$ cat config.mk
export PLATFORM = asap7
export DESIGN_NAME = program_counter_flat
export DESIGN_NICKNAME = d
export VERILOG_FILES = /design/src/rtl/program_counter_if.sv /design/src/rtl/program_counter.sv /design/src/flat_wrapper.sv
export SDC_FILE = /design/constraint.sdc
export NUM_CORES = 1
export LEC_CHECK = 0
export BUFFER_PORTS_ARGS = -buffer_cell BUFx4_ASAP7_75t_R
export CAP_MARGIN = 25
export CORE_MARGIN = 0.75
export CORE_UTILIZATION = 35
export CORNER = TC
export DETAILED_ROUTE_END_ITERATION = 8
export PLACE_DENSITY = 0.71
export SYNTH_ARGS = -nofsm -noshare
export SYNTH_HDL_FRONTEND = slang
export SYNTH_SLANG_ARGS = --single-unit
$ cat constraint.sdc
# times in ps, capacitances in fF
create_clock -name clk -period 420 [get_ports clk]
set_input_delay 63 -clock clk [delete_from_list [all_inputs] [get_ports clk]]
set_output_delay 63 -clock clk [all_outputs]
set_load 1 [all_outputs]
$ cat src/rtl/program_counter_if.sv
// Fetch-path bus between the PC register and its surrounding pipeline logic.
// Carries the stall line only when PC_STALL_EN is defined.
interface program_counter_if;
  logic [31:0] address;
  logic [31:0] curAddress;
  logic [18:0] condAddr19;
  logic [25:0] brAddr26;
  logic        UncondBr;
  logic        brTaken;
`ifdef PC_STALL_EN
  logic        stall;
`endif

  modport master (
    output curAddress,
    output condAddr19,
    output brAddr26,
    output UncondBr,
    output brTaken,
`ifdef PC_STALL_EN
    output stall,
`endif
    input  address
  );

  modport slave (
    input  curAddress,
    input  condAddr19,
    input  brAddr26,
    input  UncondBr,
    input  brTaken,
`ifdef PC_STALL_EN
    input  stall,
`endif
    output address
  );
endinterface

$ cat src/rtl/program_counter.sv
// Next-PC selection (+4 / CB / B) and the registered fetch address.
// Optional hold-on-stall enabled with the PC_STALL_EN macro.
module program_counter #(
  parameter logic [31:0] RESET_ADDR = 32'h0000_0000
) (
  input  logic clk,
  input  logic rst,
  program_counter_if.slave pc
);

  logic [31:0] off;
  logic [31:0] br_tgt;
  logic [31:0] seq_tgt;
  logic [31:0] nxt;

  always_comb begin
    off = '0;
    unique case (1'b1)
      pc.UncondBr:
        off = {{6{pc.brAddr26[25]}}, pc.brAddr26};
      !pc.UncondBr:
        off = {{13{pc.condAddr19[18]}}, pc.condAddr19};
    endcase
  end

  // Word offset to byte offset; top two bits fall off.
  assign br_tgt  = pc.curAddress + {off[29:0], 2'b00};
  assign seq_tgt = pc.curAddress + 32'd4;
  assign nxt     = pc.brTaken ? br_tgt : seq_tgt;

  always_ff @(posedge clk) begin
    if (rst) begin
      pc.address <= RESET_ADDR;
`ifdef PC_STALL_EN
    end else if (pc.stall) begin
      pc.address <= pc.address;
`endif
    end else begin
      pc.address <= nxt;
    end
  end

endmodule

$ cat src/flat_wrapper.sv
// flat-port wrapper written by rule: the top's interface ports become plain ports
module program_counter_flat 
#(
  parameter logic [31:0] RESET_ADDR = 32'h0000_0000
)
  (clk, rst, pc_curAddress, pc_condAddr19, pc_brAddr26, pc_UncondBr, pc_brTaken, pc_address);
  program_counter_if pc_i ();
  input  logic clk;
  input  logic rst;
  input wire logic [$bits(pc_i.curAddress)-1:0] pc_curAddress;
  input wire logic [$bits(pc_i.condAddr19)-1:0] pc_condAddr19;
  input wire logic [$bits(pc_i.brAddr26)-1:0] pc_brAddr26;
  input wire logic [$bits(pc_i.UncondBr)-1:0] pc_UncondBr;
  input wire logic [$bits(pc_i.brTaken)-1:0] pc_brTaken;
  output wire logic [$bits(pc_i.address)-1:0] pc_address;
  assign pc_i.curAddress = pc_curAddress;
  assign pc_i.condAddr19 = pc_condAddr19;
  assign pc_i.brAddr26 = pc_brAddr26;
  assign pc_i.UncondBr = pc_UncondBr;
  assign pc_i.brTaken = pc_brTaken;
  assign pc_address = pc_i.address;
  program_counter #(.RESET_ADDR(RESET_ADDR)) u_core (.clk(clk), .rst(rst), .pc(pc_i));
endmodule
* Word-level counts from Yosys, hierarchy flattened
Cells that the tools add are included.
Operators by class: add/sub/neg operators 2, multiplexer cells 2, reductions and logical operators 1
Operators with widths (number):
- one-hot mux 30 bit (2 select lines) | 1
- adder 32 x 3 -> 32 bit, second input constant | 1
- adder 32 bit | 1
- 2-to-1 mux 32 bit | 1
- logical NOT 1 bit | 1
Storage, ports and cells: register bits 32, bits of input ports 81, output and inout port bits 32, logic and storage cells 6

* Logic depth before layout (Yosys ltp)
Gate-level depths: netlist of the first run.
depth in word-level cells 4, gate-level depth with buffers 12, mapped depth without buffers 11

* Least setup slack after synthesis of the first run
OpenSTA, ideal clock, no wires.
path type input -> register, start input pc_brTaken, end register u_core.pc.address[26] (netlist name), library setup time 21.1 ps, data arrival time 404.6 ps, required time 398.9 ps, path slack -5.8 ps, stages on the path 12, path buffers 3, path through BUFx3 -> BUFx3 -> BUFx2 -> NAND2x1 -> FAx1 -> AO22x1 -> OA31x2 -> AO31x2 -> AOI211x1 -> OA21x2 -> OR4x1 -> NAND2x1
Between the ends: longest elaborated chain between the ends 1
RTL lines:
- start: declaration | line flat_wrapper.sv:14 | input wire logic [$bits(pc_i.brTaken)-1:0] pc_brTaken;
- 2-to-1 mux 32 bit | line program_counter.sv:29 | assign nxt = pc.brTaken ? br_tgt : seq_tgt;
No other way between the ends. A chain may end at the register's enable or synchronous reset.

* Worst setup path after layout of the first run
start input pc_UncondBr, end register u_core.pc.address[26] (netlist name)
Between the ends: longest elaborated chain between the ends 4
RTL lines:
- start: declaration | line flat_wrapper.sv:13 | input wire logic [$bits(pc_i.UncondBr)-1:0] pc_UncondBr;
- logical NOT 1 bit | line program_counter.sv:21 | !pc.UncondBr:
- one-hot mux 30 bit (2 select lines) * | line program_counter.sv:18 | unique case (1'b1)
- adder 32 bit * | line program_counter.sv:27 | assign br_tgt = pc.curAddress + {off[29:0], 2'b00};
- 2-to-1 mux 32 bit * | line program_counter.sv:29
Every way passes the cells marked *; elsewhere a longest branch is shown, timed or not.

==> summary.md, run 1 <==
| Metric | Value |
|---|---|
| Ys async rst share | 0% |
| Initial core utilization | between 30 and 40% |
| M2 WL | between 500 and 600 microns |
| Compound-Gate Fraction of Synth Area | 29.9% |
| Worst hold path type | in -> reg |
| Largest net degree at the start of global routing | 63 |
| Cells after synthesis | ~500 |
| Largest family of logic cells by synthesized area | simple AND/OR/NAND/NOR gates |
| Clock sink count | 32 |
| Final WL | 1240 microns |
| Critical path type | in -> reg |
| Row cnt | 47 |
| Netlist Area Pre-Place | 57.5 sq um |
| Vias in the first global route | between 4000 and 5000 |
| Dpl cells | 724 |
| Nets@finish | about 700 |
| Top FF cell, synth | DFFHQNx1 |
| CTS tree | done |
| Largest regs | u_core.pc.address (32) |
| Non-Filler Instances | 731 |
| Dpl hpwl | 1100 microns |
| WHS | between 30 and 40 ps |
| Crit-path max cell delay | 41 ps |
| Pre-antenna DRT Iters | 4 |
| Via density | 6.52 |
| Max-cap violations | 0 |
| RSZ-0062 raised after global routing | false |
| Slew Limit Fails | 0 |
| Register area share after synthesis | 16.2% |
| Xor/xnor share of the synthesized area | 9.20% |
| Peak VDD IR | 1.37 mV |
| CP endpoint | u_core.pc.address[26] |
| Share of cells above drive strength 1 | 54.6% |
| CP Capture Type | flop |
| Routability cong. | 0.597 |
| All-Layer GR Usage | 7.29% |
| CP Max Fanout | 6 |
| Post-CTS Setup Bufs | 0 |
| Slew HR | 74.5% |
| M4 wire length | roughly 88 microns |
| Area taken by multi-input logic gates | between 40 and 50 sq um |
| Ys Warns | 1 |
| Fin crit period | 369 ps |
| # IOs | 113 |
| FMAX | 2.71 GHz |
| Routed wl M3 | between 500 and 600 microns |
| Die width | 14.3 microns |
| Fillers | about 870 |
| P per Cell Area | 4990 nW/um^2 |
| Hold path depth | 2 |
| Yosys reg bits | 32 |
| Die ar. | 205 sq um |
| CP dominant cell by count | NAND2x1 |
| First-pass GRT wire length | about 2000 microns |
| Commonest non-fill, non-tap cells in the layout | BUFx4 (117), AND2x2 (75), AO21x1 (67) |
| Num CTS Buffers | 5 |
| CP Data Arrival Time | 410 ps |
| WP buf/inv | 1 |
| Final setup vio count | 0 |
| Syn Area/Cell | 0.116 sq um |
| Slew of the pin with the lowest slew margin | around 82 ps |
| Register area | between 9 and 10 sq um |
| Critical path's slowest cell | OR4x1 |
| Post_cts resized | 0 |
| Leakage | approximately 66 nW |
| Library cells used by synthesis | 40 |
| Core area | 162 sq um |
| Most flops, register | u_core.pc.address |
| Worst hold path startpoint | pc_curAddress[0] |
| Iter 0 DRT Violations | 71 |
| Die height | 14.3 microns |
| Area Growth Syn to Fin | 29.5% |
| Final period utilization | 87.9% |
| Critical Path, Cell by Cell | BUFx4 > AND2x2 > AO211x2 > NAND2x1 > FAx1 > AO22x1 > OA31x2 > AO31x2 > AOI211x1 > OA21x2 > OR4x1 > NAND2x1 |
| Clk root buf | BUFx4 |
| Req. time, crit path | 461 ps |
| Simple-gate share of the synthesized area | between 30 and 40% |
| Final Hold Fails | 0 |
| Avg WL per Cell | 1.69 microns |
| Crit path launch | pc_UncondBr |
| Routed Antenna Nets | 0 |
| Max Root-Sink Buffers | 2 |
| Via total after detailed routing | 4763 |
| Most common cell after layout, fill and taps aside | BUFx4 |
| # port buffers | approximately 110 |
| H-tree Lvls | 2 |
| Setup TNS | 0 ps |
| Startpoint type of the worst setup path | input pin |
| Remaining DRCs | 0 |
| Outcome | complete, no violations |
| GRT overflow | 0 |
| Reg clk slew, reported paths | 19 ps |
| Antenna fix cells | 0 |
| Worst path depth | 12 |
| Largest delay contributor family on the critical path | compound AO/OA/AOI/OAI gates |
| Hold Buf Count CTS | 0 |
| Syn Nets | 578 |
| Max reg flops | 32 |
| Post-synthesis adder-cell area fraction | 4.28% |
[metal layers]
metal,global-route usage (%),part of all wire [%],vias to the layer above
M1,-,-,2010
M2,16.6,41,2440
M3,14.5,46,242
M4,1.50,7.1,71
M5,2.77,5.1,0
M6,0,0,0
M7,0,0,-
[kinds of logic after synthesis]
| family | after synthesis |
|---|---|
| AND/OR/NAND/NOR | 198 |
| flip-flops | 32 |
| buffers and inverters | 73 |
| XOR/XNOR | 33 |
| AO/OA/AOI/OAI | 142 |
| adder cells (fa/ha/maj) | 18 |
[power by group]
part / leakage [nW] / switching [mW] / internal (mW)
sequential: 7.29 / 0.00316 / 0.106
combinational: 57.6 / 0.0872 / 0.118
clock: 0.870 / 0.0279 / 0.0302
total: 65.7 / 0.118 / 0.254
[Yosys cell counts (4+ instances only)]
master / n / area share [%]
AO221x1: 4 / 1.0
OR2x2: 10 / 1.5
AND2x2: 75 / 11
BUFx3: 4 / 0.61
AOI21x1: 4 / 0.81
OA21x2: 19 / 3.4
AOI211x1: 6 / 1.8
AND3x1: 30 / 4.6
AO32x1: 4 / 0.81
NAND3x1: 13 / 3.6
AOI22x1: 6 / 1.5
DFFHQNx1: 32 / 16
MAJx2: 15 / 3.4
OA211x2: 7 / 1.4
XOR2x2: 22 / 6.1
BUFx2: 11 / 1.4
AND4x1: 16 / 2.8
XNOR2x2: 11 / 3.1
NOR2x1: 7 / 1.1
NAND2x1: 28 / 4.3
INVx1: 52 / 4.0
OR3x1: 11 / 1.7
AO21x1: 67 / 10
AO31x2: 13 / 5.3
[worst min path at each step]
stage                                      end  slack [ps]
final                     u_core.pc.address[0]          35
after global routing      u_core.pc.address[0]          32
after CTS                 u_core.pc.address[0]          34
after detailed placement  u_core.pc.address[0]          94
after global placement    u_core.pc.address[0]          93
after floorplan           u_core.pc.address[0]          69
[final cells by class]
type / instances / share of cell area [%]
inverter: 53 / 3.15
tap: 94 / 3.68
sequential: 32 / 12.5
clock buffer: 7 / 0.998
timing repair buffer: 154 / 20.7
multi-input combinational: 391 / 59.0
[per-stage QoR]
stage | util, % | power (mW) | area [sq um] | setup WS (ps)
3_3_place_gp | 45.4 | 0.316 | 73.8 | -3.05
2_1_floorplan | - | 0.251 | 57.5 | 3.22
3_5_place_dp | 45.4 | 0.318 | 73.8 | -10.6
6_report | 45.9 | 0.372 | 74.5 | 50.8
4_1_cts | 45.9 | 0.375 | 74.5 | 52.4
5_1_grt | 45.9 | 0.386 | 74.5 | 45.3
No activity file was read; power rests on OpenSTA's default activity.
==> run 2, diff against run 1 <==
Settings changed: PLACE_DENSITY 0.71 to 0.69.
Clock period 420 ps to 450 ps, I/O delays scaled along.
==> summary.md, run 2 (synthesis gave the netlist of run 1 again) <==
| Metric | Value |
|---|---|
| Via density | 6.62 (+1.6%) |
| # IOs | 113 (unchanged) |
| Final period utilization | 86.5% |
| Final Hold Fails | 0 (unchanged) |
| Dpl hpwl | 1070 microns (-2.9%) |
| Post_cts resized | 0 (unchanged) |
| CP Capture Type | flop |
| Final WL | 1210 microns (-2.4%) |
| Slew Limit Fails | 0 (unchanged) |
| Iter 0 DRT Violations | 68 (-4.2%) |
| Setup TNS | 0 ps (unchanged) |
| Routed Antenna Nets | 0 (unchanged) |
| All-Layer GR Usage | 7.27% (-0.023 points) |
| Setup WS pre-CTS | 0.834 ps (+11.5 ps) |
| First-pass GRT wire length | 2020 microns (-0.93%) |
| Routability cong. | 0.585 (-2.0%) |
| Crit-path max cell delay | 41 ps (about the same) |
| Nets@finish | 683 (-5.0%) |
| RSZ-0062 raised after global routing | false |
| GRT overflow | 0 (unchanged) |
| Hold path depth | 2 (unchanged) |
| Antenna fix cells | 0 (unchanged) |
| H-tree Lvls | 2 (unchanged) |
| Final setup vio count | 0 (unchanged) |
| PnR worst setup slack | 60.6 ps (+9.79 ps) |
| Worst hold path startpoint | pc_curAddress[1] |
| CTS tree | done |
| Worst hold path type | in -> reg |
| Avg WL per Cell | 1.74 microns (+2.6%) |
| Peak VDD IR | 1.29 mV (-5.9%) |
| Outcome | complete, no violations |
| Max-cap violations | 0 (unchanged) |
| CP Max Fanout | 9 (+3) |
| Num CTS Buffers | 5 (unchanged) |
| FMAX | between 2 and 3 GHz |
| Fillers | 865 (-0.46%) |
| Fin crit period | between 300 and 400 ps |
| Core area | 162 sq um (unchanged) |
| Largest net degree at the start of global routing | 76 (+21%) |
| Share of cells above drive strength 1 | 51.9% (-2.7 points) |
| Hold endpoint | u_core.pc.address[1] |
| Initial core utilization | 35.4% (unchanged) |
| Max reg flops | 32 (unchanged) |
| Hold Buf Count CTS | 0 (unchanged) |
| Slew HR | 61.9% (-13 points) |
| Critical path's slowest cell | OR4x1 |
| Die ar. | 205 sq um (unchanged) |
| Critical path type | in -> reg |
| Via total after detailed routing | 4602 (-3.4%) |
| Reg clk slew, reported paths | 19 ps (about the same) |
| Startpoint type of the worst setup path | input pin |
| Routed wl M3 | 559 microns (-2.8%) |
| Leakage | 61.2 nW (-6.8%) |
| Pre-antenna DRT Iters | 3 (-1) |
| CP dominant cell by count | NAND2x1 |
| Remaining DRCs | 0 (unchanged) |
| Slew of the pin with the lowest slew margin | 122 ps (+40.4 ps) |
| M4 wire length | 84 microns (-4.5%) |
| Largest regs | u_core.pc.address (32) |
| M2 WL | 506 microns (-0.78%) |
| Row cnt | 47 (unchanged) |
| Post-CTS Setup Bufs | 0 (unchanged) |
| P per Cell Area | 4700 nW/um^2 (-6.0%) |
| Most flops, register | u_core.pc.address |
| Area Growth Syn to Fin | 23.8% |
| CP Data Arrival Time | 429 ps (+19 ps) |
| Die width | 14.3 microns (unchanged) |
| Die height | 14.3 microns (unchanged) |
| Critical Path, Cell by Cell | BUFx4 > INVx3 > AO211x2 > NAND2x1 > FAx1 > AO22x1 > OA31x2 > AO31x2 > AOI211x1 > OA21x2 > OR4x1 > NAND2x1 |
| Commonest non-fill, non-tap cells in the layout | BUFx4 (117), AND2x2 (75), AO21x1 (67) |
| Req. time, crit path | 490 ps (+29 ps) |
| Max Root-Sink Buffers | 2 (unchanged) |
| Vias in the first global route | 4520 (-1.5%) |
| Clk root buf | BUFx4 |
| Clock sink count | 32 (unchanged) |
| # port buffers | 112 (unchanged) |
| Most common cell after layout, fill and taps aside | BUFx4 |
==> run 2: worst max path at each step <==
stage / cells past startpoint / slack, ps / startpoint / endpoint
floorplan: 12 / 20 / pc_brTaken / u_core.pc.address[26]
global placement: 12 / 11 / pc_UncondBr / u_core.pc.address[26]
detailed placement: 12 / 0.8 / pc_UncondBr / u_core.pc.address[26]
CTS: 12 / 63 / pc_UncondBr / u_core.pc.address[26]
global route: 12 / 49 / pc_UncondBr / u_core.pc.address[26]
finish: 12 / 61 / pc_UncondBr / u_core.pc.address[26]
==> run 2: final cells by class <==
cell class | count | area [sq um] | area share [%]
repair buffers | 118 | 12.1 | 17.0
clock buffers | 7 | 0.744 | 1.04
inverters | 53 | 2.35 | 3.30
multi-input cells | 391 | 43.9 | 61.7
well taps | 94 | 2.74 | 3.85
flip-flops and latches | 32 | 9.33 | 13.1
==> run 2: through the flow <==
stage          instances  hold slack, ps  instance area [sq um]  utilization [%]  total power, mW
2_1_floorplan        496            73.5                   57.5                -            0.235
3_3_place_gp         688            98.0                   70.4             43.4            0.282
3_5_place_dp         688            98.2                   70.4             43.4            0.284
4_1_cts              695            37.9                   71.2             43.8            0.337
5_1_grt              695            36.3                   71.2             43.8            0.348
6_report             695            39.5                   71.2             43.8            0.334
==> run 2: per-layer routing <==
layer	share of wire, %	global-route usage [%]	vias to the layer above
M1	-	-	1938
M2	42	16.8	2369
M3	46	14.3	226
M4	7.0	1.48	69
M5	4.7	2.65	0
M6	0	0	0
M7	0	0	-
==> run 2: power by group <==
part / internal (mW) / switching [mW] / total (mW)
clock network: 0.0282 / 0.0260 / 0.0542
logic: 0.0997 / 0.0789 / 0.179
registers: 0.0985 / 0.00289 / 0.101
total: 0.226 / 0.108 / 0.334
==> run 2: critical path, delay by kind of cell <==
family	cells	cell delay (ps)
compound gates	6	204
simple gates	3	71
fa+ha+maj	1	39
buf+inv	2	44
